Note: the PDK is modified. The flow below ran on ASAP7 with modified .lib files, in which the cells' delays, pin capacitances and power were randomly rescaled. The results are therefore not those of the original ASAP7. The other PDK files (.lef, .gds, wire RC) are unchanged.

--- config.mk ---
export PLATFORM = asap7
export DESIGN_NAME = prog_logic_cell_flat
export DESIGN_NICKNAME = d
export VERILOG_FILES = /design/src/rtl/plc_pkg.sv /design/src/rtl/prog_logic_cell_if.sv /design/src/rtl/plc_tt_loader.sv /design/src/rtl/prog_logic_cell.sv /design/src/flat_wrapper.sv
export SDC_FILE = /design/constraint.sdc
export NUM_CORES = 1
export LEC_CHECK = 0
export BUFFER_PORTS_ARGS = -buffer_cell BUFx3_ASAP7_75t_R
export CORE_UTILIZATION = 50
export CORNER = TC
export DETAILED_ROUTE_END_ITERATION = 6
export GPL_ROUTABILITY_DRIVEN = 0
export PLACE_DENSITY_LB_ADDON = 0.15
export SYNTH_ARGS = -nofsm -noshare
export SYNTH_HDL_FRONTEND = slang
export SYNTH_HIERARCHICAL = 1
export SYNTH_MINIMUM_KEEP_SIZE = 0
export SYNTH_SLANG_ARGS = --single-unit
export TC_NLDM_LIB_FILES = /design/modified/asap7sc7p5t_AO_RVT_TT_nldm_211120.lib /design/modified/asap7sc7p5t_INVBUF_RVT_TT_nldm_220122.lib /design/modified/asap7sc7p5t_OA_RVT_TT_nldm_211120.lib /design/modified/asap7sc7p5t_SIMPLE_RVT_TT_nldm_211120.lib /design/modified/asap7sc7p5t_SEQ_RVT_TT_nldm_220123.lib
--- constraint.sdc ---
# times in ps, capacitances in fF
create_clock -name clk -period 350 [get_ports clk]
set_input_delay 70 -clock clk [delete_from_list [all_inputs] [get_ports clk]]
set_output_delay 70 -clock clk [all_outputs]
set_load 0.5 [all_outputs]
--- src/rtl/plc_pkg.sv ---
// Shared types and constants for the programmable logic cell (LUT with serial reconfiguration).
package plc_pkg;

  localparam int unsigned N_IN_MAX = 6;

  // Minterms 0, 4 and 5 set for the 3-input build.
  localparam logic [7:0] TT_DEFAULT_3 = 8'b0011_0001;

  typedef enum logic [1:0] {
    RUN    = 2'd0,
    LOAD   = 2'd1,
    COMMIT = 2'd2
  } plc_state_e;

endpackage

--- src/rtl/prog_logic_cell_if.sv ---
// Handshake bundle for prog_logic_cell: config stream, operand stream and result stream.
interface prog_logic_cell_if #(
  parameter int unsigned N_IN = 3
) ();

  logic            cfg_valid;
  logic            cfg_bit;
  logic            cfg_ready;
  logic            in_valid;
  logic [N_IN-1:0] in_x;
  logic            in_ready;
  logic            out_valid;
  logic            out_y;
  logic            out_ready;

  modport master (
    output cfg_valid, cfg_bit, in_valid, in_x, out_ready,
    input  cfg_ready, in_ready, out_valid, out_y
  );

  modport slave (
    input  cfg_valid, cfg_bit, in_valid, in_x, out_ready,
    output cfg_ready, in_ready, out_valid, out_y
  );

endinterface

--- src/rtl/plc_tt_loader.sv ---
// Shadow truth-table shift register and beat counter; flags the beat that completes a table.
module plc_tt_loader #(
  parameter int unsigned N_IN = 3
) (
  input  logic                  clk,
  input  logic                  rst,
  input  logic                  beat,
  input  logic                  clear,
  input  logic                  cfg_bit,
  output logic [(1<<N_IN)-1:0]  shadow,
  output logic                  done_c
);

  localparam int unsigned W  = 1 << N_IN;
  localparam int unsigned CW = N_IN + 1;

  logic [CW-1:0] count;

  // Minterm 0 arrives first, so it ends up in bit 0 after W shifts.
  always_ff @(posedge clk) begin
    if (rst) begin
      count  <= '0;
      shadow <= '0;
    end else begin
      if (clear) begin
        count <= '0;
      end else if (beat) begin
        count <= count + CW'(1);
      end
      if (beat) begin
        shadow <= {cfg_bit, shadow[W-1:1]};
      end
    end
  end

  assign done_c = beat && (count == CW'(W - 1));

endmodule

--- src/rtl/prog_logic_cell.sv ---
// Programmable logic cell: 2**N_IN-entry truth table evaluated with 1-cycle latency, reloadable serially.
// Optional PROG_LOGIC_CELL_STATS_EN adds ones_cnt, a saturating count of delivered 1 results.
module prog_logic_cell
  import plc_pkg::*;
#(
  parameter int unsigned              N_IN     = 3,
  parameter logic [(1<<N_IN)-1:0]     TT_RESET = (1<<N_IN)'(TT_DEFAULT_3)
) (
  input  logic                    clk,
  input  logic                    rst,
  prog_logic_cell_if.slave        bus
`ifdef PROG_LOGIC_CELL_STATS_EN
  ,
  output logic [15:0]             ones_cnt
`endif
);

  localparam int unsigned W = 1 << N_IN;

  plc_state_e       state;
  plc_state_e       state_nxt;
  logic             cfg_rdy_c;
  logic             in_rdy_c;
  logic             commit_c;
  logic             cfg_fire;
  logic             in_fire;
  logic             load_done_c;
  logic [W-1:0]     shadow;
  logic [W-1:0]     active_table;
  logic             out_valid;
  logic             out_y;

  assign cfg_fire = bus.cfg_valid && cfg_rdy_c;
  assign in_fire  = bus.in_valid && in_rdy_c;

  plc_tt_loader #(
    .N_IN (N_IN)
  ) u_loader (
    .clk     (clk),
    .rst     (rst),
    .beat    (cfg_fire),
    .clear   (commit_c),
    .cfg_bit (bus.cfg_bit),
    .shadow  (shadow),
    .done_c  (load_done_c)
  );

  always_ff @(posedge clk) begin
    if (rst) begin
      state <= RUN;
    end else begin
      state <= state_nxt;
    end
  end

  always_comb begin
    state_nxt = state;
    unique case (state)
      RUN:     if (cfg_fire) state_nxt = LOAD;
      LOAD:    if (load_done_c) state_nxt = COMMIT;
      COMMIT:  state_nxt = RUN;
      default: state_nxt = RUN;
    endcase
  end

  // COMMIT blocks both streams for its single cycle so the table swap is atomic.
  always_comb begin
    cfg_rdy_c = 1'b0;
    in_rdy_c  = 1'b0;
    commit_c  = 1'b0;
    unique case (state)
      RUN, LOAD: begin
        cfg_rdy_c = 1'b1;
        in_rdy_c  = !out_valid || bus.out_ready;
      end
      COMMIT:  commit_c = 1'b1;
      default: commit_c = 1'b0;
    endcase
  end

  always_ff @(posedge clk) begin
    if (rst) begin
      active_table <= TT_RESET;
      out_valid    <= 1'b0;
      out_y        <= 1'b0;
    end else begin
      if (commit_c) begin
        active_table <= shadow;
      end
      if (in_fire) begin
        out_valid <= 1'b1;
        out_y     <= active_table[bus.in_x];
      end else if (bus.out_ready) begin
        out_valid <= 1'b0;
      end
    end
  end

  assign bus.cfg_ready = cfg_rdy_c;
  assign bus.in_ready  = in_rdy_c;
  assign bus.out_valid = out_valid;
  assign bus.out_y     = out_y;

`ifdef PROG_LOGIC_CELL_STATS_EN
  always_ff @(posedge clk) begin
    if (rst) begin
      ones_cnt <= '0;
    end else if (out_valid && bus.out_ready && out_y && (ones_cnt != 16'hFFFF)) begin
      ones_cnt <= ones_cnt + 16'd1;
    end
  end
`endif

endmodule
--- src/flat_wrapper.sv ---
// flat-port wrapper written by rule: the top's interface ports become plain ports
module prog_logic_cell_flat import plc_pkg::*;
#(
  parameter int unsigned              N_IN     = 3,
  parameter logic [(1<<N_IN)-1:0]     TT_RESET = (1<<N_IN)'(TT_DEFAULT_3)
)
  (clk, rst, bus_cfg_valid, bus_cfg_bit, bus_in_valid, bus_in_x, bus_out_ready, bus_cfg_ready, bus_in_ready, bus_out_valid, bus_out_y);
  prog_logic_cell_if #(.N_IN(N_IN)) bus_i ();
  input  logic clk;
  input  logic rst;
  input wire logic [$bits(bus_i.cfg_valid)-1:0] bus_cfg_valid;
  input wire logic [$bits(bus_i.cfg_bit)-1:0] bus_cfg_bit;
  input wire logic [$bits(bus_i.in_valid)-1:0] bus_in_valid;
  input wire logic [$bits(bus_i.in_x)-1:0] bus_in_x;
  input wire logic [$bits(bus_i.out_ready)-1:0] bus_out_ready;
  output wire logic [$bits(bus_i.cfg_ready)-1:0] bus_cfg_ready;
  output wire logic [$bits(bus_i.in_ready)-1:0] bus_in_ready;
  output wire logic [$bits(bus_i.out_valid)-1:0] bus_out_valid;
  output wire logic [$bits(bus_i.out_y)-1:0] bus_out_y;
  assign bus_i.cfg_valid = bus_cfg_valid;
  assign bus_i.cfg_bit = bus_cfg_bit;
  assign bus_i.in_valid = bus_in_valid;
  assign bus_i.in_x = bus_in_x;
  assign bus_i.out_ready = bus_out_ready;
  assign bus_cfg_ready = bus_i.cfg_ready;
  assign bus_in_ready = bus_i.in_ready;
  assign bus_out_valid = bus_i.out_valid;
  assign bus_out_y = bus_i.out_y;
  prog_logic_cell #(.N_IN(N_IN), .TT_RESET(TT_RESET)) u_core (.clk(clk), .rst(rst), .bus(bus_i));
endmodule
--- asap7_excerpts/config.mk ---
# From asap7/config.mk (excerpt)
# A value set with ?= is a default, which the design's own settings replace.
export DONT_USE_CELLS          = *x1p*_ASAP7* *xp*_ASAP7*
export DONT_USE_CELLS          += SDF* ICG*
export IO_PLACER_H             ?= M4
export IO_PLACER_V             ?= M5
export PLACE_DENSITY ?= 0.60
export MIN_ROUTING_LAYER       ?= M2
export MIN_CLK_ROUTING_LAYER   ?= M4
export MAX_ROUTING_LAYER       ?= M7
--- asap7_excerpts/tech.lef ---
# From asap7/lef/asap7_tech_1x_201209.lef (excerpt)
LAYER M2
  TYPE ROUTING ;
  DIRECTION HORIZONTAL ;
  WIDTH 0.018 ;
  PITCH 0.045 0.036 ;
END M2
LAYER M3
  TYPE ROUTING ;
  DIRECTION VERTICAL ;
  PITCH 0.036 ;
  WIDTH 0.018 ;
END M3
LAYER M4
  TYPE ROUTING ;
  DIRECTION HORIZONTAL ;
  PITCH 0.048 ;
  WIDTH 0.024 ;
END M4
LAYER M5
  TYPE ROUTING ;
  DIRECTION VERTICAL ;
  PITCH 0.048 ;
  WIDTH 0.024 ;
END M5
LAYER M6
  TYPE ROUTING ;
  DIRECTION HORIZONTAL ;
  PITCH 0.064 ;
  WIDTH 0.032 ;
END M6
LAYER M7
  TYPE ROUTING ;
  DIRECTION VERTICAL ;
  PITCH 0.064 ;
  WIDTH 0.032 ;
  TYPE ROUTING ;
  DIRECTION VERTICAL ;
END M7
# From asap7/lef/asap7sc7p5t_28_R_1x_220121a.lef (excerpt)
SITE asap7sc7p5t
  CLASS CORE ;
  SIZE 0.054 BY 0.270 ;
END asap7sc7p5t
--- asap7_excerpts/setRC.tcl ---
# From asap7/setRC.tcl (excerpt)
# kohm/um and fF/um, for estimates until the routed wires are extracted.
set_layer_rc -layer M2 -resistance 4.62311E-02 -capacitance 1.84542E-01
set_layer_rc -layer M3 -resistance 3.63251E-02 -capacitance 1.53955E-01
set_layer_rc -layer M4 -resistance 2.03083E-02 -capacitance 1.89434E-01
set_layer_rc -layer M5 -resistance 1.93005E-02 -capacitance 1.71593E-01
set_layer_rc -layer M6 -resistance 1.18619E-02 -capacitance 1.76146E-01
set_layer_rc -layer M7 -resistance 1.25311E-02 -capacitance 1.47030E-01
set_wire_rc -signal -resistance 3.23151E-02 -capacitance 1.73323E-01
set_wire_rc -clock -resistance 5.13971E-02 -capacitance 1.44549E-01
--- asap7_excerpts/modified/cells.lib ---
/* modified .lib (not the original values) */
/* Excerpt of the modified library that the flow read. It holds, for a selection of cell families,
   the type with the most instances after synthesis (run 1). It also covers part of the worst setup
   path after layout (run 1). Some of that path's arcs have their delay table, with only the index
   points near the path's slews and loads. Of an arc's conditions, only those that set its delay on
   the path are kept. The other tables are samples, cut to their first index points. Units and
   nominal conditions, the same in each file, are given once. Other cells, attributes and tables are
   omitted. */
/* /design/modified/asap7sc7p5t_AO_RVT_TT_nldm_211120.lib (modified) */
library (asap7sc7p5t_AO_RVT_TT_nldm_211120) {
  delay_model : table_lookup;
  capacitive_load_unit (1,ff);
  leakage_power_unit : "1pW";
  time_unit : "1ps";
  voltage_unit : "1V";
  input_threshold_pct_fall : 50;
  input_threshold_pct_rise : 50;
  nom_voltage : 0.7;
  output_threshold_pct_fall : 50;
  output_threshold_pct_rise : 50;
  slew_lower_threshold_pct_fall : 10;
  slew_lower_threshold_pct_rise : 10;
  slew_upper_threshold_pct_fall : 90;
  slew_upper_threshold_pct_rise : 90;
  lu_table_template (delay_template_7x7_x1) {
    variable_1 : input_net_transition;
    variable_2 : total_output_net_capacitance;
  }
  cell (AO21x1_ASAP7_75t_R) {
    area : 0.08748;
    leakage_power () {
      value : 116.48;
    }
    pin (Y) {
      direction : output;
      function : "(A1 * A2) + (B)";
      max_capacitance : 46.08;
      timing () {
        related_pin : "A1";
        timing_sense : positive_unate;
        timing_type : combinational;
        cell_rise (delay_template_7x7_x1) {
          index_1 ("5, 10");
          index_2 ("0.72, 1.44, 2.88");
          values ( \
            "12.7897, 15.2999, 19.8614", \
            "13.6395, 16.1486, 20.7058" \
          );
        }
      }
    }
    pin (A1) {
      direction : input;
      capacitance : 0.622748;
    }
    pin (A2) {
      direction : input;
      capacitance : 0.638422;
    }
    pin (B) {
      direction : input;
      capacitance : 0.639225;
    }
  }
}
/* /design/modified/asap7sc7p5t_INVBUF_RVT_TT_nldm_220122.lib (modified) */
library (asap7sc7p5t_INVBUF_RVT_TT_nldm_211120) {
  lu_table_template (delay_template_7x7_x1) {
    variable_1 : input_net_transition;
    variable_2 : total_output_net_capacitance;
  }
  cell (BUFx2_ASAP7_75t_R) {
    area : 0.0729;
    leakage_power () {
      value : 184.175;
    }
    pin (Y) {
      direction : output;
      function : "A";
      max_capacitance : 92.16;
      timing () {
        related_pin : "A";
        timing_sense : positive_unate;
        timing_type : combinational;
        cell_rise (delay_template_7x7_x1) {
          index_1 ("5, 10, 20");
          index_2 ("1.44, 2.88");
          values ( \
            "10.969, 13.1166", \
            "12.1204, 14.2229", \
            "14.2129, 16.3296" \
          );
        }
      }
    }
    pin (A) {
      direction : input;
      capacitance : 0.42208;
    }
  }
  cell (INVx1_ASAP7_75t_R) {
    area : 0.04374;
    leakage_power () {
      value : 49.624;
    }
    pin (Y) {
      direction : output;
      function : "!A";
      max_capacitance : 46.08;
      timing () {
        related_pin : "A";
        timing_sense : negative_unate;
        timing_type : combinational;
        cell_fall (delay_template_7x7_x1) {
          index_1 ("10, 20");
          index_2 ("0.72, 1.44");
          values ( \
            "6.78746, 8.94045", \
            "8.89337, 11.7694" \
          );
        }
      }
    }
    pin (A) {
      direction : input;
      capacitance : 0.533138;
    }
  }
}
/* /design/modified/asap7sc7p5t_OA_RVT_TT_nldm_211120.lib (modified) */
library (asap7sc7p5t_OA_RVT_TT_nldm_211120) {
  lu_table_template (delay_template_7x7_x1) {
    variable_1 : input_net_transition;
    variable_2 : total_output_net_capacitance;
  }
  power_lut_template (power_template_7x7_x1) {
    variable_1 : input_transition_time;
    variable_2 : total_output_net_capacitance;
  }
  cell (OA211x2_ASAP7_75t_R) {
    area : 0.11664;
    leakage_power () {
      value : 217.071;
    }
    pin (Y) {
      direction : output;
      function : "(A1 * B * C) + (A2 * B * C)";
      max_capacitance : 92.16;
      timing () {
        related_pin : "A2";
        timing_sense : positive_unate;
        timing_type : combinational;
        cell_fall (delay_template_7x7_x1) {
          index_1 ("5, 10");
          index_2 ("1.44, 2.88");
          values ( \
            "24.2995, 27.3567", \
            "25.323, 28.3711" \
          );
        }
      }
      internal_power () {
        related_pin : "C";
        when : "(!A1 * A2 * B)";
        rise_power (power_template_7x7_x1) {
          index_1 ("5, 10, 20");
          index_2 ("1.44, 2.88");
          values ( \
            "0.246309, 0.254399", \
            "0.243729, 0.252002", \
            "0.241892, 0.24953" \
          );
        }
      }
    }
    pin (A1) {
      direction : input;
      capacitance : 0.536901;
    }
    pin (A2) {
      direction : input;
      capacitance : 0.568599;
    }
    pin (B) {
      direction : input;
      capacitance : 0.433193;
    }
    pin (C) {
      direction : input;
      capacitance : 0.444899;
    }
  }
  cell (OA21x2_ASAP7_75t_R) {
    area : 0.10206;
    pin (Y) {
      direction : output;
      function : "(A1 * B) + (A2 * B)";
      max_capacitance : 92.16;
      timing () {
        related_pin : "B";
        timing_sense : positive_unate;
        timing_type : combinational;
        when : "(A1 * !A2)";
        cell_fall (delay_template_7x7_x1) {
          index_1 ("5, 10");
          index_2 ("1.44, 2.88");
          values ( \
            "13.0199, 15.3204", \
            "14.4068, 16.7051" \
          );
        }
      }
    }
    pin (A1) {
      direction : input;
      capacitance : 0.610152;
    }
    pin (A2) {
      direction : input;
      capacitance : 0.64338;
    }
    pin (B) {
      direction : input;
      capacitance : 0.629919;
    }
  }
}
/* /design/modified/asap7sc7p5t_SIMPLE_RVT_TT_nldm_211120.lib (modified) */
library (asap7sc7p5t_SIMPLE_RVT_TT_nldm_211120) {
  lu_table_template (delay_template_7x7_x1) {
    variable_1 : input_net_transition;
    variable_2 : total_output_net_capacitance;
  }
  power_lut_template (power_template_7x7_x1) {
    variable_1 : input_transition_time;
    variable_2 : total_output_net_capacitance;
  }
  cell (AND3x1_ASAP7_75t_R) {
    area : 0.08748;
    leakage_power () {
      value : 194.467;
    }
    pin (Y) {
      direction : output;
      function : "(A * B * C)";
      max_capacitance : 46.08;
    }
    pin (A) {
      direction : input;
      capacitance : 0.495394;
    }
    pin (B) {
      direction : input;
      capacitance : 0.464533;
    }
    pin (C) {
      direction : input;
      capacitance : 0.463924;
    }
  }
  cell (AND5x2_ASAP7_75t_R) {
    area : 0.2916;
    pin (Y) {
      direction : output;
      function : "(A * B * C * D * E)";
      max_capacitance : 368.64;
      timing () {
        related_pin : "B";
        timing_sense : positive_unate;
        timing_type : combinational;
        cell_rise (delay_template_7x7_x1) {
          index_1 ("40, 80, 160");
          index_2 ("5.76, 11.52");
          values ( \
            "52.5307, 65.5798", \
            "59.6516, 72.8774", \
            "69.0502, 82.3799" \
          );
        }
      }
    }
    pin (A) {
      direction : input;
      capacitance : 0.837829;
    }
    pin (B) {
      direction : input;
      capacitance : 0.797136;
    }
    pin (C) {
      direction : input;
      capacitance : 0.821367;
    }
    pin (D) {
      direction : input;
      capacitance : 0.795999;
    }
    pin (E) {
      direction : input;
      capacitance : 0.785345;
    }
  }
  cell (NAND2x1_ASAP7_75t_R) {
    area : 0.08748;
    leakage_power () {
      value : 114.957;
    }
    pin (Y) {
      direction : output;
      function : "(!A) + (!B)";
      max_capacitance : 46.08;
      timing () {
        related_pin : "A";
        timing_sense : negative_unate;
        timing_type : combinational;
        cell_rise (delay_template_7x7_x1) {
          index_1 ("5, 10, 20");
          index_2 ("0.72, 1.44, 2.88");
          values ( \
            "10.1696, 13.0745, 18.7403", \
            "11.8506, 14.8509, 20.4979", \
            "15.4357, 18.3794, 24.0963" \
          );
        }
      }
      internal_power () {
        related_pin : "B";
        rise_power (power_template_7x7_x1) {
          index_1 ("5, 10, 20");
          index_2 ("0.72, 1.44");
          values ( \
            "0.265636, 0.276203", \
            "0.255186, 0.263465", \
            "0.244848, 0.251147" \
          );
        }
      }
    }
    pin (A) {
      direction : input;
      capacitance : 0.871361;
    }
    pin (B) {
      direction : input;
      capacitance : 0.871491;
    }
  }
  cell (NOR2x1_ASAP7_75t_R) {
    area : 0.08748;
    leakage_power () {
      value : 95.1928;
    }
    pin (Y) {
      direction : output;
      function : "(!A * !B)";
      max_capacitance : 46.08;
      timing () {
        related_pin : "A";
        timing_sense : negative_unate;
        timing_type : combinational;
        cell_rise (delay_template_7x7_x1) {
          index_1 ("5, 10, 20");
          index_2 ("0.72, 1.44, 2.88");
          values ( \
            "5.60268, 7.29635, 10.6329", \
            "6.51035, 8.2174, 11.5713", \
            "7.95149, 9.85099, 13.2229" \
          );
        }
      }
    }
    pin (A) {
      direction : input;
      capacitance : 0.991346;
    }
    pin (B) {
      direction : input;
      capacitance : 1.00701;
    }
  }
  cell (OR3x1_ASAP7_75t_R) {
    area : 0.08748;
    leakage_power () {
      value : 114.592;
    }
    pin (Y) {
      direction : output;
      function : "(A) + (B) + (C)";
      max_capacitance : 46.08;
      timing () {
        related_pin : "A";
        timing_sense : positive_unate;
        timing_type : combinational;
        cell_rise (delay_template_7x7_x1) {
          index_1 ("5, 10, 20");
          index_2 ("0.72, 1.44, 2.88");
          values ( \
            "9.71243, 11.9464, 16.1919", \
            "10.9357, 13.1655, 17.4177", \
            "13.0344, 15.2696, 19.5265" \
          );
        }
      }
    }
    pin (A) {
      direction : input;
      capacitance : 0.532358;
    }
    pin (B) {
      direction : input;
      capacitance : 0.497756;
    }
    pin (C) {
      direction : input;
      capacitance : 0.498013;
    }
  }
}
/* /design/modified/asap7sc7p5t_SEQ_RVT_TT_nldm_220123.lib (modified) */
library (asap7sc7p5t_SEQ_RVT_TT_nldm_220123) {
  lu_table_template (delay_template_7x7) {
    variable_1 : input_net_transition;
    variable_2 : total_output_net_capacitance;
  }
  power_lut_template (passive_power_template_7x1) {
    variable_1 : input_transition_time;
  }
  cell (DFFHQNx1_ASAP7_75t_R) {
    area : 0.2916;
    leakage_power () {
      value : 351.498;
    }
    pin (QN) {
      direction : output;
      function : "IQN";
      max_capacitance : 46.08;
      timing () {
        related_pin : "CLK";
        timing_sense : non_unate;
        timing_type : rising_edge;
        cell_rise (delay_template_7x7) {
          index_1 ("10, 20, 40");
          index_2 ("5.76, 11.52");
          values ( \
            "55.3029, 72.7926", \
            "57.7152, 75.2047", \
            "61.7144, 79.214" \
          );
        }
      }
    }
    pin (CLK) {
      direction : input;
      capacitance : 0.375041;
      internal_power () {
        when : "(!D * !QN)";
        fall_power (passive_power_template_7x1) {
          index_1 ("5, 10");
          values ( \
            "0.579575, 0.576109" \
          );
        }
      }
    }
    pin (D) {
      direction : input;
      capacitance : 0.441469;
    }
    ff (IQN,IQNN) {
      clocked_on : "CLK";
      next_state : "!D";
    }
  }
}
(results with the modified .lib)
==> Word level (Yosys, flattened, before mapping) <==
Cells that the tools add are included.
{ "totals": {"register_bits": 24, "in_bits": 9, "output_inout_bits": 4, "word_cells": 33} }
{ "op_classes": {"add_sub_neg": 1, "n_lt_le_gt_ge": 1, "n_eq_ne": 5, "mux": 10, "n_reduce_logical": 10} }
{ "op_table": {"columns": ["operator", "n"], "rows": [
  ["$mux W1", 6],
  ["$add A4 B1 Y4 const B", 1],
  ["$eq A4 B3 Y1 const B", 1],
  ["$lt A3 B4 Y1 const B", 1],
  ["$mux W2", 2],
  ["$pmux W2 S2", 1],
  ["$reduce_or A2 Y1", 2],
  ["$bmux W1 S3", 1],
  ["$logic_and A1 B1 Y1", 3],
  ["$eq A2 B1 Y1 const B", 1],
  ["$eq A2 B2 Y1 const B", 1],
  ["$logic_not A2 Y1", 1],
  ["$ne A2 B1 Y1 const B", 1],
  ["$ne A2 B2 Y1 const B", 1],
  ["$reduce_and A2 Y1", 1],
  ["$reduce_bool A2 Y1", 1],
  ["$logic_not A1 Y1", 1],
  ["$logic_or A1 B1 Y1", 1]
]} }

==> Longest topological paths before layout <==
Gate-level depths: netlist (run 1).
{ "depth": {"ltp_word": 7, "mapped_depth": 7} }

==> Modules after synthesis <==
Netlist (run 1), hierarchy kept.
{ "by_module_without_submodules": {"columns": ["mod", "instances", "cells_per_inst", "area_per_inst_um2", "seq_area_each_um2"], "rows": [
  ["prog_logic_cell", 1, 72, 8.850, 3.499],
  ["plc_tt_loader", 1, 57, 7.684, 3.499]
]} }

==> Worst setup path after synthesis (run 1) <==
No wires, ideal clock.
{ "synth_timing": {"path_kind": "input -> register", "startpoint": "in bus_cfg_valid", "endpoint": "reg u_core.state[0]", "setup_time_ps": 3.8, "arrival_time_ps": 179.2, "path_slack_ps": 167.1, "path_stages": 6, "n_path_buf": 1, "cell_sequence": "AND2x2 > BUFx6f > AND5x2 > INVx1 > OA211x2 > OA21x2"} }
{ "synth_via": {"elab_chain_cells": 4, "elab_cells_between_ends": 5, "cone_classes": "2 x eq/ne; 3 x reduce/logical"} }
{ "synth_lines": {"columns": ["item", "line_no", "rtl"], "rows": [
  ["start: declaration", "flat_wrapper.sv:11", "input wire logic [$bits(bus_i.cfg_valid)-1:0] bus_cfg_valid;"],
  ["$logic_and A1 B1 Y1", "prog_logic_cell.sv:33", "assign cfg_fire = bus.cfg_valid && cfg_rdy_c;"],
  ["$logic_and A1 B1 Y1", "plc_tt_loader.sv:36", "assign done_c = beat && (count == CW'(W - 1));"],
  ["named net u_core.load_done_c", "prog_logic_cell.sv:27", "logic load_done_c;"],
  ["$ne A2 B1 Y1 (no source line)", null, null],
  ["$reduce_and A2 Y1 (no source line)", null, null],
  ["end signal: assignment", "prog_logic_cell.sv:52", "state <= state_nxt;"],
  ["end: declaration", "prog_logic_cell.sv:20", "plc_state_e state;"]
]} }
The timed path passes the listed nets, and every way through them passes these cells.
A chain may end at the register's enable or synchronous reset.

==> Worst setup path in the final report (run 1) <==
{ "layout_timing": {"startpoint": "reg u_core.state[1]", "endpoint": "reg u_core.state[0]"} }
{ "layout_via": {"elab_chain_cells": 7, "elab_cells_between_ends": 10, "cone_classes": "3 x eq/ne; 2 x mux; 5 x reduce/logical"} }
{ "layout_lines": {"columns": ["item", "line_no", "rtl"], "rows": [
  ["$eq A2 B1 Y1 / $logic_not A2 Y1 (equally long branches)", "prog_logic_cell.sv:71", "unique case (state)"],
  ["$reduce_or A2 Y1 (*)", "prog_logic_cell.sv:71", null],
  ["$mux W1 (*)", "prog_logic_cell.sv:71", null],
  ["$logic_and A1 B1 Y1 (*)", "prog_logic_cell.sv:33", null],
  ["named net u_core.cfg_fire", "prog_logic_cell.sv:25", "logic cfg_fire;"],
  ["$logic_and A1 B1 Y1 (*)", "plc_tt_loader.sv:36", null],
  ["named net u_core.load_done_c", "prog_logic_cell.sv:27", null],
  ["$ne A2 B1 Y1 (no source line) (*)", null, null],
  ["$reduce_and A2 Y1 (no source line) (*)", null, null]
]} }
Mark *: on every way through the listed nets, which the timed path passes. The rest lies on a longest branch.

==> The excerpt's cells in the synthesized netlist (run 1) <==
{ "synth_cell_usage": {"columns": ["cell_type", "n", "area_um2"], "rows": [
  ["DFFHQNx1", 24, 6.998],
  ["INVx1", 22, 0.962],
  ["NAND2x1", 15, 1.312],
  ["OA211x2", 14, 1.633],
  ["OA21x2", 11, 1.123],
  ["AND3x1", 8, 0.700],
  ["AO21x1", 8, 0.700],
  ["OR3x1", 4, 0.350],
  ["NOR2x1", 2, 0.175],
  ["BUFx2", 2, 0.146],
  ["AND5x2", 1, 0.292],
  ["other types (11)", 18, 2.143],
  ["total", 129, 16.534]
]} }

==> Slew, load and delay along the final worst setup path (run 1) <==
Loads are pin plus wire capacitance. Wire resistance can move a delay away from a plain table lookup.
{ "layout_path_start": {"path_kind": "register -> register", "launch_clock_arrival_ps": 28.7} }
{ "layout_arcs": {"columns": ["cell_type", "pins", "edge_in_out", "input_wire_delay_ps", "input_slew_ps", "load_fF", "arc_delay_ps", "out_arrival_ps"], "rows": [
  ["DFFHQNx1", "CLK to QN", "rise to rise", 0.0, 24.3, 6.09, 59.3, 88.0],
  ["AND2x2", "A to Y", "rise to rise", 0.6, 48.4, 15.13, 54.4, 143.0],
  ["AND5x2", "B to Y", "rise to rise", 1.4, 75.8, 1.79, 49.8, 194.2],
  ["INVx1", "A to Y", "rise to fall", 0.1, 18.8, 0.58, 8.1, 202.4],
  ["OA211x2", "A2 to Y", "fall to fall", 0.0, 8.0, 0.71, 23.4, 225.8],
  ["OA21x2", "B to Y", "fall to fall", 0.1, 10.0, 0.50, 12.9, 238.7]
]} }
{ "layout_path_end": {"arrival_time_ps": 238.8, "required_ps": 379.2, "path_slack_ps": 140.4} }

(results with the modified .lib)
==> flow_summary.ini, run 1 <==
[critical_path]
cp_max_fo = 19
cp.arrival_ps = 239
path_cells = AND2x2 -> AND5x2 -> INVx1 -> OA211x2 -> OA21x2
setup.worst_path.start = u_core/state[1]
start_kind = flip-flop
worst_setup_path_end_kind = flip-flop
cp_top_family = simple AND/OR/NAND/NOR gates
crit_slowest_cell = DFFHQNx1
rr_startpoint = u_core/state[1]
cp_num_buf_inv = 1
slowest_delay_ps = 59
critPathKind = reg2reg
cp.required_ps = 379

[sta]
fin_skew_ps = 3.13
fmax_mhz = 4770
setup_ws_ps = 140
period_needed_ps = 210
rsz0062_at_grt = false
tightest_slew_ps = 76.6
slew_headroom = 0.760
min_period_over_period = 0.599
tns_ps = 0
setup_viol = 0
hold_violations = 0
report.final.slew_viol_count = 0

[global_routing]
grt_max_degree = 20
grt_pass1_wl_um = 402
grt_pass1_vias = 1006
grt_overflow = 0
grt_util_all_layers = 0.0508

[route]
wl_m4_um = 7
firstDrtPassIters = 2
routedWlPerCell_um = 1.28
drt-total-wl_um = 233
drt_iter0_drc = 28
avgViaCountPerCell = 5.59
drc = 0
vias = 1017
m2Wirelength_um = 110
wl_m3_um = 113
ant_nets = 0

[clock_tree]
clk_pin_slew_ps = 24
cts_num_sinks = 24
cts.path.max_buffers = 2
cts_tree = done
cts_buffers = 3
cts_root_buffer = BUFx2
ctsResizeCount = 0
htreeDepth = 1
clk_latency_ps = 29
postCtsSetupBuffers = 0
hold_buffers = 0

[floorplan]
initial_core_util = 0.509
die_w_um = 7.75
num_rows = 21
core_area_um2 = 32.5
chipHeight_um = 7.75
fp.dieArea_um2 = 60.1
io_pins = 13

[finish]
area_growth_pct = 11.6
final_cells = 182
fin_util = 0.569
antenna_cells = 0
nets = 150
final_common_cell = DFFHQNx1
drive_above_1_share = 0.393
final_cell_mix = 24 x DFFHQNx1, 22 x INVx1, 15 x NAND2x1, 14 x OA211x2, 12 x BUFx3

[place]
port_buffers = 12
place_hpwl_um = 179
dp.cells = 178
dpl_worst_slack_ps = 125

[yosys]
yosysSeqAreaShare = 0.423
synth_cell_type_count = 22
synth.avg_cell_area_um2 = 0.128
synth-seq-cells = 24
netlist_area_um2 = 16.5
synth_nets = 138
yosysWarnings = 34
syn_inst = 129

[power_and_ir_drop]
finalPower_mw = 0.138
power_leakage_nw = 21.3
power.density_nw_per_um2 = 7470
vdd_drop_max_v = 0.00394

[status]
status = finished clean

[hold_path]
hold_path.class = in2reg
hp-start = rst

[flow_run]
maxCapViolCount = 0
## area by class of cell
class	instances	area [um^2]
tap	42	1.22
multi-input combinational	73	7.64
sequential	24	7.00
fill	173	14.0
inverter	27	1.25
clock inverter	1	0.0729
timing repair buffer	12	1.05
clock buffer	3	0.219
## Yosys cell counts, drive strengths merged
cell,n,area share
INV,27,0.076
DFFHQN,24,0.42
NAND2,18,0.11
OA211,14,0.099
OA21,11,0.068
AO21,9,0.049
AND3,8,0.042
BUF,5,0.039
OR3,4,0.021
NOR2,2,0.011
OA31,2,0.026
AND2,1,0.0053
AND4,1,0.0062
AND5,1,0.018
OR2,1,0.0053
OR4,1,0.0062
## registers in the layout (all words and copies together), names as in the netlist
register                flops
u_core/u_loader/shadow      8
u_core/bus.out_valid        1
u_core/active_table         8
u_core/bus.out_y            1
u_core/state                2
u_core/u_loader/count       4
## kinds of logic after synthesis
group | count (synthesis) | share of synthesized area
AND/OR/NAND/NOR | 37 | 0.220
flip-flops | 24 | 0.423
AO/OA/AOI/OAI | 36 | 0.242
buffers and inverters | 32 | 0.115
## path summary, 6_finish.rpt
check / to / cells after the start / slack [ps]
worst max register to register: u_core/state[0] / 5 / 140
worst min-delay path: u_core/bus.out_valid / 2 / 46
worst min register to register: u_core/bus.out_valid / 2 / 52
worst max-delay path: u_core/state[0] / 5 / 140
## power by group
part / switching (mW) / total [mW] / internal [mW]
registers: 0.00262 / 0.0875 / 0.0848
logic: 0.00855 / 0.0203 / 0.0117
clock network: 0.0208 / 0.0302 / 0.00943
## metrics by stage
stage / area (um^2) / hold slack [ps]
floorplan: 16.5 / 50.4
global placement: 18.2 / 52.1
detailed placement: 18.2 / 52.2
CTS: 18.5 / 46.1
global route: 18.5 / 44.1
finish: 18.5 / 45.9
## layer usage
metal / up-vias / GRT usage / part of all wire
M7: - / 0 / 0
M6: 0 / 0 / 0
M5: 0 / 0.0110 / 0.0086
M4: 5 / 0.0141 / 0.030
M3: 21 / 0.101 / 0.48
M2: 544 / 0.120 / 0.47
M1: 447 / - / -
Power figures use the tool's default switching activity.
==> run 2, diff against run 1 <==
clock period = 170 ps   (was 350 ps; I/O delays follow)
(results with the modified .lib)
==> run 2 against run 1 <==
Compared with the run above:
- sequential power is 100% higher
- global-route usage rose by 0.077 points
- clock power rose by 120%
- via count up 2.6%
- non-clock buffer count is 5 higher
- cell area is 2.6% higher
- first-iteration DRC count down 29%
- critical path depth is 2 lower
- register-to-register slack got worse by 120 ps
- core utilization increased by 1.5 points
- largest cell class unchanged
==> flow_summary.ini, run 2 (same netlist as run 1, synthesis figures left out) <==
[place]
place_hpwl_um = 185
port_buffers = 12
dpl_worst_slack_ps = 17.8

[global_routing]
grt_pass1_vias = 1043
grt_util_all_layers = 0.0515
grt_overflow = 0
grt_pass1_wl_um = 399
grt_max_degree = 19

[clock_tree]
cts.path.max_buffers = 2
clk_pin_slew_ps = 24
postCtsSetupBuffers = 0
cts_num_sinks = 24
htreeDepth = 1
cts_tree = done
cts_root_buffer = BUFx2
clk_latency_ps = 29
ctsResizeCount = 0
cts_buffers = 3
hold_buffers = 0

[critical_path]
cp.arrival_ps = 115
reg2reg_depth = 5
cp_max_fo = 8
rr_startpoint = u_core/state[1]
r2r-end = u_core/u_loader/count[2]
reg2reg_slack_ps = 21
start_kind = flip-flop
worst_setup_path_end_kind = primary output
critPathKind = reg2out
cp.required_ps = 136

[route]
drt_iter0_drc = 20
avgViaCountPerCell = 5.58
drt-total-wl_um = 236
firstDrtPassIters = 2
drc = 0
ant_nets = 0
vias = 1043
routedWlPerCell_um = 1.26

[floorplan]
chipHeight_um = 7.75
core_area_um2 = 32.5
initial_core_util = 0.509
die_w_um = 7.75
fp.dieArea_um2 = 60.1
io_pins = 13
num_rows = 21

[hold_path]
min_to = u_core/bus.out_valid
hp-start = rst
hold_path.class = in2reg
min_path_cells = 2

[power_and_ir_drop]
power_frac_clock = 0.232
vdd_drop_max_v = 0.00688
p_sw_frac = 0.227
combPwrFrac = 0.154
p_int_mw = 0.225
seq_power_share = 0.614
p_sw_mw = 0.0659
power.density_nw_per_um2 = 15400
power_leakage_nw = 22.4

[flow_run]
maxCapViolCount = 0

[sta]
rsz0062_at_grt = false
slew_headroom = 0.860
fin_skew_ps = 3.30
min_period_over_period = 0.878
report.final.slew_viol_count = 0
hold_violations = 0
setup_ws_ps = 20.8
tns_ps = 0
fmax_mhz = 6700
period_needed_ps = 149
setup_viol = 0
tightest_slew_ps = 44.8

[finish]
nets = 155
final_common_cell = DFFHQNx1
drive_above_1_share = 0.414
area_growth_pct = 14.5
antenna_cells = 0
top_regs = u_core/active_table x8, u_core/u_loader/shadow x8, u_core/u_loader/count x4
final_cell_mix = 24 x DFFHQNx1, 22 x INVx1, 17 x BUFx3, 15 x NAND2x1, 14 x OA211x2

[status]
status = finished clean
run 2: cell count changes in the layout (fill, tap and decap cells not counted):
cell	delta
INVx3	-1
BUFx3	+5
BUFx4f	+1
run 2: power by group through the flow:
| stage | Sequential [mW] | Clock [mW] | Combinational, mW |
|---|---|---|---|
| after floorplan | 0.185 | 0 | 0.0366 |
| after global placement | 0.185 | 0 | 0.0445 |
| after detailed placement | 0.186 | 0 | 0.0449 |
| after CTS | 0.179 | 0.0683 | 0.0451 |
| after global routing | 0.179 | 0.0728 | 0.0467 |
| final | 0.179 | 0.0675 | 0.0448 |
run 2: worst max path at each step:
stage / slack [ps] / end / start / cells past startpoint
finish: 21 / bus_in_ready / u_core/state[1] / 3
CTS: 20 / bus_in_ready / u_core/state[1] / 3
floorplan: 4 / u_core/state[0] / u_core/state[1] / 7
detailed placement: 18 / u_core/u_loader/count[1] / bus_cfg_valid / 6
global placement: 19 / u_core/u_loader/count[1] / bus_cfg_valid / 6
global route: 16 / bus_in_ready / u_core/state[1] / 3
run 2: cell type report:
cell class	instances	area (um^2)
multi-input cells	73	7.64
inverters	27	1.25
clock buffers	4	0.335
fillers	205	13.5
repair buffers	17	1.49
well taps	42	1.22
flip-flops and latches	24	7.00
run 2: per-layer routing:
layer / track usage / wire, um / share of wire / vias up
M1: - / - / - / 457
M2: 0.116 / 107 / 0.45 / 545
M3: 0.102 / 111 / 0.47 / 33
M4: 0.0162 / 11 / 0.047 / 8
M5: 0.0176 / 6 / 0.025 / 0
M6: 0 / 0 / 0 / 0
M7: 0 / 0 / 0 / -
run 2: critical path, stage by stage, from the launching register on:
cell      delay [ps]
DFFHQNx1          41
BUFx3             16
OA21x2            19
BUFx3             10
run 2: metrics by stage:
step                       util  total power [mW]  hold WS [ps]  area (um^2)  instances
after floorplan               -             0.222          30.2         16.5        129
after global placement    0.573             0.230          44.5         18.6        183
after detailed placement  0.573             0.230          44.6         18.6        183
after CTS                 0.584             0.292          10.1         18.9        187
after global routing      0.584             0.299          8.79         18.9        187
final                     0.584             0.291          10.4         18.9        187
==> run 3, diff against run 2 <==
CORE_UTILIZATION = 40   (was 50)
(results with the modified .lib)
==> run 3 against run 2 <==
Compared with the run above:
- core utilization down 10 points
- non-clock buffer count unchanged
- fmax down 1.7%
- sequential power about the same
- critical path depth up 2
- via count up 2.4%
- final cell count up 2.1%
- sequential cell count unchanged
- routed wire length up 5.1%
- largest cell class unchanged
- register-to-register slack worse by 3 ps
- global-route usage down 0.51 points
==> flow_summary.ini, run 3 (same netlist as run 1, synthesis figures left out) <==
[status]
status = finished clean

[global_routing]
grt_pass1_wl_um = 418
grt_max_degree = 19
grt_overflow = 0
grt_pass1_vias = 1008
grt_util_all_layers = 0.0464

[sta]
fmax_mhz = 6590
hold_slack_ps = 10.7
setup_viol = 0
fin_skew_ps = 2.89
period_needed_ps = 152
hold_violations = 0
report.final.slew_viol_count = 0
tns_ps = 0
tightest_slew_ps = 46.3
slew_headroom = 0.855
min_period_over_period = 0.893
rsz0062_at_grt = false

[clock_tree]
hold_buffers = 0
cts_tree = done
cts.path.max_buffers = 2
ctsResizeCount = 0
clk_pin_slew_ps = 22
postCtsSetupBuffers = 0
cts_num_sinks = 24
cts_root_buffer = BUFx2
htreeDepth = 1
clk_latency_ps = 29
cts_buffers = 3

[critical_path]
slowest_delay_ps = 40
rr_startpoint = u_core/state[1]
cp_max_fo = 18
reg2reg_slack_ps = 18
path_cells = AND2x2 -> BUFx3 -> INVx2 -> OA31x2 -> OA21x2
r2r-end = u_core/u_loader/count[3]
cp.required_ps = 190
cp.arrival_ps = 172
start_kind = flip-flop
worst_setup_path_end_kind = flip-flop
reg2reg_depth = 5
critPathKind = reg2reg
crit_slowest_cell = DFFHQNx1

[route]
drt-total-wl_um = 248
ant_nets = 0
m2Wirelength_um = 108
vias = 1068
wl_m4_um = 13
firstDrtPassIters = 3
wl_m3_um = 120
routedWlPerCell_um = 1.30
avgViaCountPerCell = 5.59
drc = 0
drt_iter0_drc = 12

[finish]
area_growth_pct = 15.3
top_regs = u_core/active_table x8, u_core/u_loader/shadow x8, u_core/u_loader/count x4
final_cell_mix = 24 x DFFHQNx1, 22 x INVx1, 17 x BUFx3, 15 x NAND2x1, 14 x OA211x2
final_common_cell = DFFHQNx1
antenna_cells = 0
drive_above_1_share = 0.414
stdcell_area_um2 = 19.1
nets = 155

[floorplan]
chipHeight_um = 8.43
num_rows = 23
core_area_um2 = 39.6
fp.dieArea_um2 = 71.0
initial_core_util = 0.418
die_w_um = 8.43
io_pins = 13

[place]
place_hpwl_um = 190
placed_cell_area_um2 = 18.7
port_buffers = 12

[power_and_ir_drop]
power.density_nw_per_um2 = 15200
power_leakage_nw = 22.4
vdd_drop_max_v = 0.00455

[flow_run]
maxCapViolCount = 0

[hold_path]
min_path_cells = 2
hold_path.class = in2reg
hp-start = rst
min_to = u_core/bus.out_valid
==> run 3: cell counts in the layout (fill, tap and decap cells not counted) <==
Identical to the previous run, type by type.
==> run 3: area by class of cell <==
type / instances / area (um^2)
repair buffers: 17 / 1.49
inverters: 27 / 1.25
multi-input cells: 73 / 7.64
flip-flops and latches: 24 / 7.00
fillers: 218 / 20.5
clock buffers: 4 / 0.335
well taps: 46 / 1.34
==> run 3: report_power, final <==
group / internal (mW) / switching (mW)
Clock: 0.0248 / 0.0415
Sequential: 0.175 / 0.00402
Combinational: 0.0255 / 0.0194
==> run 3: worst max-delay path by stage <==
stage / end / slack [ps] / start / depth (start not counted)
2_1_floorplan: u_core/state[0] / 4 / u_core/state[1] / 7
3_3_place_gp: u_core/u_loader/count[1] / 19 / bus_cfg_valid / 6
3_5_place_dp: u_core/u_loader/count[1] / 17 / bus_cfg_valid / 6
4_1_cts: bus_in_ready / 20 / u_core/state[1] / 3
5_1_grt: u_core/u_loader/count[3] / 13 / u_core/state[1] / 5
6_report: u_core/u_loader/count[3] / 18 / u_core/state[1] / 5
==> run 3: per-stage QoR <==
| step | cells | total power [mW] | utilization | worst slack, ps |
|---|---|---|---|---|
| after floorplan | 129 | 0.222 | - | 3.81 |
| after global placement | 187 | 0.230 | 0.473 | 19.3 |
| after detailed placement | 187 | 0.231 | 0.473 | 17.3 |
| after CTS | 191 | 0.292 | 0.482 | 19.5 |
| after global routing | 191 | 0.297 | 0.482 | 13.1 |
| final | 191 | 0.290 | 0.482 | 18.2 |
==> run 3: routing by layer <==
layer / vias to the layer above / track usage / share of wire
M2: 568 / 0.109 / 0.44
M6: 0 / 0 / 0
M5: 0 / 0.00882 / 0.020
M7: - / 0 / 0
M1: 457 / - / -
M3: 34 / 0.0889 / 0.48
M4: 9 / 0.0198 / 0.052
==> run 3: critical path, delay by kind of cell (launching register included) <==
family,cells,cell delay (ps)
AND/OR/NAND/NOR,1,24
flip-flops,1,40
buffers and inverters,2,38
AO/OA/AOI/OAI,2,38
